[src/rtl/mips_pkg.sv]
// mips_pkg: shared core constants and the fetch state encoding
package mips_pkg;
  localparam logic [31:0] RESET_PC_DEF = 32'h0000_0000;
  localparam logic [31:0] HALT_WORD_DEF = 32'hFFFF_FFFF;
  localparam logic [31:0] NOP = 32'h0000_0000;
  typedef enum logic {RUN, HALT} fetch_state_t;
endpackage

[src/rtl/if_id_reg.sv]
// if_id_reg: IF/ID pipeline register with flush (priority), load and hold
module if_id_reg
  import mips_pkg::*;
(
  input  logic        clk,
  input  logic        rst_n,
  input  logic        i_load,
  input  logic        i_flush,
  input  logic [31:0] i_instr,
  input  logic [31:0] i_pc4,
  output logic [31:0] o_instr,
  output logic [31:0] o_pc4,
  output logic        o_valid
);
  logic [31:0] r_instr, r_pc4;
  logic        r_valid;
  always_ff @(posedge clk or negedge rst_n)
    if (!rst_n) begin
      r_instr <= NOP;
      r_pc4   <= '0;
      r_valid <= 1'b0;
    end else if (i_flush) begin
      r_instr <= NOP;
      r_pc4   <= '0;
      r_valid <= 1'b0;
    end else if (i_load) begin
      r_instr <= i_instr;
      r_pc4   <= i_pc4;
      r_valid <= 1'b1;
    end
  assign o_instr = r_instr;
  assign o_pc4   = r_pc4;
  assign o_valid = r_valid;
endmodule

[src/rtl/fetch_unit.sv]
// fetch_unit: PC, next-PC selection and halt FSM feeding the IF/ID register
module fetch_unit
  import mips_pkg::*;
#(
  parameter logic [31:0] RESET_PC  = RESET_PC_DEF,
  parameter logic [31:0] HALT_WORD = HALT_WORD_DEF
) (
  input  logic        clk,
  input  logic        rst_n,
  input  logic        stall,
  input  logic        pcsrc,
  input  logic [31:0] branch_target,
  input  logic        jump,
  input  logic [31:0] jump_target,
  output logic [31:0] imem_addr,
  input  logic [31:0] imem_rdata,
  output logic [31:0] if_id_instr,
  output logic [31:0] if_id_pc4,
  output logic        if_id_valid,
  output logic        halted
);
  fetch_state_t r_state, w_next_state;
  logic [31:0]  r_pc, w_next_pc, w_pc4;
  logic         w_load, w_flush;
  assign w_pc4 = r_pc + 32'd4;
  always_comb begin
    w_next_state = r_state;
    w_next_pc    = r_pc;
    w_load       = 1'b0;
    w_flush      = 1'b0;
    if (r_state == HALT)
      w_flush = 1'b1;
    else if (!stall) begin
      if (pcsrc) begin
        w_next_pc = branch_target;
        w_flush   = 1'b1;
      end else if (jump) begin
        w_next_pc = jump_target;
        w_flush   = 1'b1;
      end else begin
        w_load = 1'b1;
        // the halt word is retired downstream but the PC never moves past it
        w_next_state = (imem_rdata == HALT_WORD) ? HALT : RUN;
        w_next_pc    = (imem_rdata == HALT_WORD) ? r_pc : w_pc4;
      end
    end
  end
  always_ff @(posedge clk or negedge rst_n)
    if (!rst_n) begin
      r_state <= RUN;
      r_pc    <= RESET_PC;
    end else begin
      r_state <= w_next_state;
      r_pc    <= w_next_pc;
    end
  if_id_reg u_if_id (
    .clk     (clk),
    .rst_n   (rst_n),
    .i_load  (w_load),
    .i_flush (w_flush),
    .i_instr (imem_rdata),
    .i_pc4   (w_pc4),
    .o_instr (if_id_instr),
    .o_pc4   (if_id_pc4),
    .o_valid (if_id_valid)
  );
  assign imem_addr = r_pc;
  assign halted    = (r_state == HALT);
endmodule

[config.mk]
export PLATFORM = ihp-sg13g2
export DESIGN_NAME = fetch_unit
export DESIGN_NICKNAME = d
export VERILOG_FILES = /design/src/rtl/mips_pkg.sv /design/src/rtl/if_id_reg.sv /design/src/rtl/fetch_unit.sv
export SDC_FILE = /design/constraint.sdc
export NUM_CORES = 1
export LEC_CHECK = 0
export BUFFER_PORTS_ARGS = -buffer_cell sg13g2_buf_2
export CAP_MARGIN = 20
export CORE_MARGIN = 20
export CORE_UTILIZATION = 53
export DETAILED_ROUTE_END_ITERATION = 12
export PLACE_DENSITY = 0.83
export SLEW_MARGIN = 25
export SYNTH_ARGS = -nofsm -noshare
export SYNTH_HDL_FRONTEND = slang
export SYNTH_SLANG_ARGS = --single-unit
[constraint.sdc]
create_clock -name clk -period 1.9 [get_ports clk]
set_clock_uncertainty 0.15 [all_clocks]
set_input_delay 0.38 -clock clk [delete_from_list [all_inputs] [get_ports clk]]
set_output_delay 0.38 -clock clk [all_outputs]
set_load 0.03 [all_outputs]
==> reports/metrics.cfg, run 1 <==
[outcome]
failed_checks=fanout limit
status=finished with violations

[clock_tree]
clk_latency_ps=300
clk_pin_slew_ps=30
cts_buffer_depth=2
cts_resized=0
cts_tree=done
cts_buffers=17
cts.sinks=98
cts_post_setup_buffers_inserted=0
ctsHoldBuffers=0
cts-htree-levels=4
cts-root-buf=buf_8

[worst_setup_path]
worst_setup_path_start_kind=flop
r2r_slack_ps=130
critPathMaxFanout=8
end_kind=flop
crit_required_ps=1920
critPathArrivalTime_ps=1790
rr_endpoint=imem_addr[18]
reg2reg_depth=7
r2r-start=imem_addr[7]
critical_path_class=flop to flop

[grt]
grt_pass1_wl_um=41100
grt.overflow.total=0
grt_pass1_vias=5703
antenna_found_initial=0
grt_max_degree=17
track_usage_pct=11.5

[logic_synthesis]
ys_ff_latch=98
synth_warnings=1
ys_types=33
synth_top_area_cell=dfrbpq_1
syn_area_um2=10200
synth_top_area_share_pct=46.9
synth-seq-area-share_pct=46.9
yosys-top-cells-area=dfrbpq_1 47%, a22oi_1 7.3%, o21ai_1 5.1%
synthCells=639
syn_nets=740
avgSynthCellArea_um2=16.0

[power_and_ir_drop]
p_leak_nw=465
cellPowerDensity_nw_per_um2=391
vdd_drop_max_mv=6.28
p_total_mw=5.03

[sta]
fmax_mhz=565
rsz0062_at_grt=no
finalSetupViolations=0
setup_tns_ps=0
drv_slew=0
hold_ws_ps=124
maxSlewHeadroom_pct=85.2
worst_slew_pin_slew_ps=370
drv_fanout=1
finalHoldViolations=0
period_needed_ps=1770
fin_crit_sh_pct=93.1

[placed_design]
portBuffers=198
hpwl_um=22200
dp.cells=861
gp_congestion=0.558
place_area_um2=12000

[floorplan]
tap_cells=0
io_pins=199
rows=36
initial_core_util_pct=54.2
die_y_um=179
core_region_area_um2=18900
fp.dieW_um=179
die_area_um2=32000

[drt]
drc=0
wl_metal3_um=11100
vias=5815
detail_route.wirelength_um=27500
via_per_inst=6.52
postRouteAntennaNets=0
drtIter0Drc=440
dr_wl_metal4_um=2000
wl_metal2_um=14400
drt-pass1-iter-count=6
wl_per_cell_um=30.9

[final_layout]
final_cell_mix=208 x buf_2, 98 x dfrbpq_1, 79 x buf_1
drive_gt1_share_pct=26.8
seq_area_um2=4800
final_cell_area_um2=12900
multi_input_area_um2=4310
instances_no_fill=892
area_growth_pct=25.6
nNetsFinal=981
n_antenna_cell=0
mostFrequentLayoutCell=buf_2
fillerInstances=916

[worst_hold_path]
min-delay-start=imem_rdata[19]
hold_end=u_if_id.o_instr[19]
hold_depth=3
holdCritPathClass=primary input to flop

[flow_run]
maxCapViolations=0

critical path: stages, from the launching register on:
cell and delay (ps):
dfrbpq_1 270, nand3_1 270, buf_1 200, nor4_1 140, buf_1 200, nand4_1 150
a221oi_1 160, nand3b_1 110
area by class of cell:
type	instances	share of cell area, %
Multi-Input combinational cell	414	33.5
Clock buffer	17	5.83
Clock inverter	14	0.592
Timing Repair Buffer	295	20.5
Sequential cell	98	37.3
Inverter	54	2.29
cells by family (layout without fill, tap and decap cells):
logic type,Yosys count,in the layout,synth area share (%)
compound gates,178,178,18.7
simple gates,205,205,18.9
mux,2,2,0.355
flops,98,98,46.9
buf+inv,127,380,11.0
xor+xnor,29,29,4.11
report_power, final:
part	switching, mW	total [mW]	internal, mW
Sequential	0.0286	2.81	2.78
Clock	0.636	1.92	1.28
Combinational	0.174	0.305	0.131
worst max-delay path by stage:
| stage | from | endpoint | slack [ps] | cells past startpoint |
|---|---|---|---|---|
| finish | imem_addr[7] | imem_addr[18] | 130 | 7 |
| global route | imem_addr[11] | imem_addr[30] | 30 | 7 |
| floorplan | imem_addr[4] | imem_addr[26] | 350 | 8 |
| detailed placement | imem_rdata[31] | imem_addr[2] | 60 | 8 |
| CTS | imem_addr[11] | imem_addr[26] | 160 | 6 |
| global placement | imem_rdata[31] | imem_addr[12] | 110 | 8 |
sequential cells by signal, indices dropped and copies added, names as in the netlist:
name	cells
imem_addr	32
halted	1
u_if_id.o_instr	32
u_if_id.o_pc4	32
u_if_id.o_valid	1
layer usage:
layer / up-vias / global-route usage (%) / share of wire (%)
Metal4: 4 / 0.529 / 7.3
Metal2: 2624 / 30.9 / 52
Metal3: 352 / 16.2 / 40
Metal1: 2835 / - / -
Metal5: - / 0 / 0.15
stage by stage:
step,utilization (%),worst slack [ps]
detailed placement,63.8,62.0
floorplan,-,350
finish,68.1,131
CTS,68.1,161
global route,68.1,26.5
global placement,63.8,105
cell usage after synthesis, drive strengths merged:
master,n
nand2,44
and3,3
o21ai,57
nor3,8
nand2b,9
a221oi,22
and2,25
buf,73
dfrbpq,98
inv,54
or4,3
or2,2
a22oi,69
and4,2
xnor2,9
nor2,29
nand3b,8
nor2b,5
or3,7
mux2,2
xor2,20
nand3,22
a21oi,13
a21o,17
nor4,11
nand4,27
Power figures use the tool's default switching activity.
==> inputs of run 2 (changes only) <==
Settings changed: BUFFER_PORTS_ARGS -buffer_cell sg13g2_buf_2 to unset, CORE_UTILIZATION 53 to 55, DONT_BUFFER_PORTS set to 1, PLACE_DENSITY 0.83 to 0.73.
==> reports/metrics.cfg, run 2 (synthesis gave the netlist of run 1 again) <==
[placed_design]
portBuffers=0
hpwl_um=19800
gp_congestion=0.598
place_area_um2=10100

[final_layout]
drive_gt1_share_pct=4.20
mostFrequentLayoutCell=dfrbpq_1
nNetsFinal=803
area_growth_pct=7.57
final_cell_area_um2=11000
n_antenna_cell=0
final_cell_mix=98 x dfrbpq_1, 81 x buf_1, 69 x a22oi_1

[worst_setup_path]
rr_endpoint=imem_addr[26]
critical_path_class=flop to flop
r2r_slack_ps=150
reg2reg_depth=5
end_kind=flop
r2r-start=imem_addr[15]
critPathMaxFanout=8
worst_setup_path_start_kind=flop
critPathArrivalTime_ps=1820
crit_required_ps=1970

[floorplan]
fp.dieW_um=176
tap_cells=0
rows=35
core_region_area_um2=18000
initial_core_util_pct=57.0
die_y_um=176
io_pins=199
die_area_um2=31100

[grt]
grt_pass1_wl_um=38700
grtUsagemetal3_pct=17.2
grt.overflow.total=0
antenna_found_initial=0
track_usage_pct=11.2
grtUsagemetal4_pct=0.102
grt-busiest-layer=Metal2
grt_pass1_vias=5056
gr-usage-metal2_pct=28.7
grt_max_degree=99

[clock_tree]
cts_resized=0
cts_tree=done
cts_buffers=17
clk_pin_slew_ps=40
cts_buffer_depth=2
cts.sinks=98
cts-root-buf=buf_4
clk_latency_ps=340
cts-htree-levels=4

[drt]
dr_wl_metal4_um=1240
via_per_inst=7.31
wl_per_cell_um=36.3
postRouteAntennaNets=0
wl_metal2_um=13100
wl_metal3_um=11600
detail_route.wirelength_um=25900
drtIter0Drc=342
vias=5221
drt-pass1-iter-count=4
drc=0

[power_and_ir_drop]
p_leak_nw=490
switching_power_uw=697
vdd_drop_max_mv=4.76
pwr-share-clk_pct=28.9
cellPowerDensity_nw_per_um2=383
swShare_pct=16.5
p_comb_share_pct=5.0
p_seq_share_pct=66.1
p_int_mw=3.52

[sta]
rsz0062_at_grt=no
drv_slew=0
setup_tns_ps=0
worst_slew_pin_slew_ps=433
period_needed_ps=1750
fmax_mhz=570
maxSlewHeadroom_pct=82.7
finalHoldViolations=0
fin_crit_sh_pct=92.3
drv_fanout=1
finalSetupViolations=0

[outcome]
failed_checks=fanout limit
status=finished with violations

[flow_run]
maxCapViolations=0

[worst_hold_path]
holdCritPathClass=primary input to asynchronous set/reset pin

run 2: cell types whose count changed in the layout (fill, tap and decap cells not counted), sizes merged:
cell / before / now
buf: 312 / 105
dlygate4sd3: 0 / 29
run 2: stage by stage:
step	worst slack [ps]	util (%)	std cells	hold slack (ps)	power, mW
final	146	61.3	714	1.33	4.22
after global placement	204	56.0	654	196	2.99
after global routing	20.6	61.3	714	1.51	4.33
after detailed placement	136	56.0	654	195	2.99
after floorplan	350	-	639	201	2.98
after CTS	209	60.6	706	0.0742	4.23
run 2: repair_timing:
action                    in CTS  in global routing
hold buffers                  21                  8
hold endpoints to repair      21                 11
setup buffers                  0                  0
run 2: power groups by stage:
stage	clock (mW)	combinational, mW	sequential, mW
6_report	1.22	0.213	2.79
5_1_grt	1.32	0.231	2.79
4_1_cts	1.24	0.200	2.79
3_5_place_dp	0	0.172	2.82
3_3_place_gp	0	0.168	2.82
2_1_floorplan	0	0.135	2.84
run 2: final cells by class:
type | count | area [µm²]
Fill cell | 943 | 6960
Timing Repair Buffer | 117 | 1140
Multi-Input combinational cell | 414 | 4310
Clock inverter | 14 | 76.2
Clock buffer | 17 | 392
Inverter | 54 | 294
Sequential cell | 98 | 4800
run 2: routing by layer:
metal,share of wire [%],vias to the layer above
Metal1,-,2472
Metal2,51,2562
Metal3,45,187
Metal4,4.8,0
Metal5,0,-
run 2: critical path, cell delays in order, from the launching register on:
cell      delay (ps)
dfrbpq_1         270
nand4_1          300
nor4_2           420
nand4_1          180
a221oi_1         200
nand3b_1         110
run 2: worst max path at each step:
stage / startpoint / end / slack, ps
finish: imem_addr[15] / imem_addr[26] / 150
global route: imem_addr[15] / imem_addr[26] / 20
CTS: imem_addr[15] / imem_addr[26] / 210
detailed placement: imem_rdata[31] / imem_addr[2] / 140
global placement: imem_rdata[31] / imem_addr[12] / 200
floorplan: imem_addr[4] / imem_addr[26] / 350
==> inputs of run 3 (changes only) <==
Settings changed: CORE_UTILIZATION 55 to 63, PLACE_DENSITY 0.73 to 0.82.
==> reports/metrics.cfg, run 3 (synthesis gave the netlist of run 1 again) <==
[final_layout]
mostFrequentLayoutCell=dfrbpq_1
final_cell_area_um2=11000
final_cell_mix=98 x dfrbpq_1, 80 x buf_1, 69 x a22oi_1
n_antenna_cell=0
area_growth_pct=7.11
fillerInstances=730
nNetsFinal=800
drive_gt1_share_pct=4.36

[sta]
maxSlewHeadroom_pct=83.6
worst_slew_pin_slew_ps=410
period_needed_ps=1670
drv_fanout=1
rsz0062_at_grt=no
finalSetupViolations=0
drv_slew=0
setup_tns_ps=0
fmax_mhz=597
hold_ws_ps=-2.66
finalHoldViolations=2
fin_crit_sh_pct=88.1

[outcome]
status=finished with violations
failed_checks=hold timing, fanout limit

[worst_setup_path]
end_kind=flop
worst_setup_path_start_kind=flop
cp_common_cell=nand4_1
critical_path.max_stage_delay_ps=390
critical_path_class=flop to flop
worstPathCellList=nand4_1 > buf_1 > nor4_2 > nand4_1 > a221oi_1 > nand3b_1
critPathSlowestCell=nor4_2
critPathMaxFanout=8
crit_required_ps=1960
crit_family=simple AND/OR/NAND/NOR gates
critPathBufInv=1
critPathArrivalTime_ps=1740

[grt]
antenna_found_initial=0
grt_pass1_vias=5090
grt.overflow.total=0
track_usage_pct=11.9
grt_max_degree=99
grt_pass1_wl_um=37800

[clock_tree]
cts_resized=0
cts_buffer_depth=2
clk_latency_ps=340
cts-htree-levels=4
cts-root-buf=buf_4
cts_buffers=17
cts.sinks=98
cts_tree=done
clk_pin_slew_ps=40

[power_and_ir_drop]
p_total_mw=4.22
p_leak_nw=371
vdd_drop_max_mv=10.7
cellPowerDensity_nw_per_um2=385

[floorplan]
tap_cells=0
io_pins=199
die_y_um=167
initial_core_util_pct=64.5
core_region_area_um2=15900
fp.dieW_um=167
rows=33
die_area_um2=28000

[worst_hold_path]
holdCritPathClass=primary input to asynchronous set/reset pin

[drt]
wl_per_cell_um=35.7
drt-pass1-iter-count=5
detail_route.wirelength_um=25400
via_per_inst=7.29
vias=5186
drtIter0Drc=342
drc=0
postRouteAntennaNets=0

[placed_design]
place_area_um2=10100
portBuffers=0
gp_congestion=0.568
hpwl_um=19200

[flow_run]
maxCapViolations=0

-- run 3: changes by cell type in the layout (fill, tap and decap cells not counted) --
cell,previous run,this run
dlygate4sd3_1,29,26
buf_1,81,80
buf_2,6,7
-- run 3: worst paths after layout --
kind	start	to	slack (ps)	cells after the start
worst max-delay path	imem_addr[12]	imem_addr[23]	230	6
worst min-delay path	rst_n	u_if_id.o_pc4[12]	-3	0
worst max register to register	imem_addr[12]	imem_addr[23]	230	6
worst min register to register	u_if_id.o_pc4[22]	u_if_id.o_pc4[22]	230	2
max in group asynchronous	rst_n	u_if_id.o_pc4[7]	1130	1
min in group clk	imem_rdata[28]	u_if_id.o_instr[28]	10	2
-- run 3: per-layer routing --
| layer | part of all wire [%] | vias up | routed length, µm | global-route usage, % |
|---|---|---|---|---|
| Metal5 | 0.13 | - | 33 | 0 |
| Metal4 | 5.4 | 6 | 1360 | 0.470 |
| Metal3 | 43 | 225 | 10900 | 17.8 |
| Metal2 | 52 | 2487 | 13100 | 31.2 |
| Metal1 | - | 2468 | - | - |
-- run 3: through the flow --
step	utilization [%]	worst slack (ps)	cells	hold WS (ps)
after floorplan	-	350	639	201
after global placement	63.5	139	654	222
after detailed placement	63.5	104	654	227
after CTS	68.6	256	706	3.31
after global routing	69.1	97.8	711	-8.04
final	69.1	226	711	-2.66
-- run 3: repair_timing --
| item | 4_1_cts | 5_1_grt |
|---|---|---|
| setup buffers | 0 | 0 |
| endpoints found under the hold margin | 21 | 8 |
| hold buffers | 21 | 5 |
-- run 3: where the power goes --
part,total [mW],internal (mW),switching (mW)
clock,1.22,0.658,0.561
combinational,0.208,0.0880,0.120
sequential,2.79,2.77,0.0173
total,4.22,3.52,0.699
-- run 3: cell type report --
cell class	instances	area, µm²	share of cell area (%)
clock inverters	14	76.2	0.695
clock buffers	17	392	3.57
multi-input cells	414	4310	39.3
flip-flops and latches	98	4800	43.8
inverters	54	294	2.68
repair buffers	114	1090	9.96
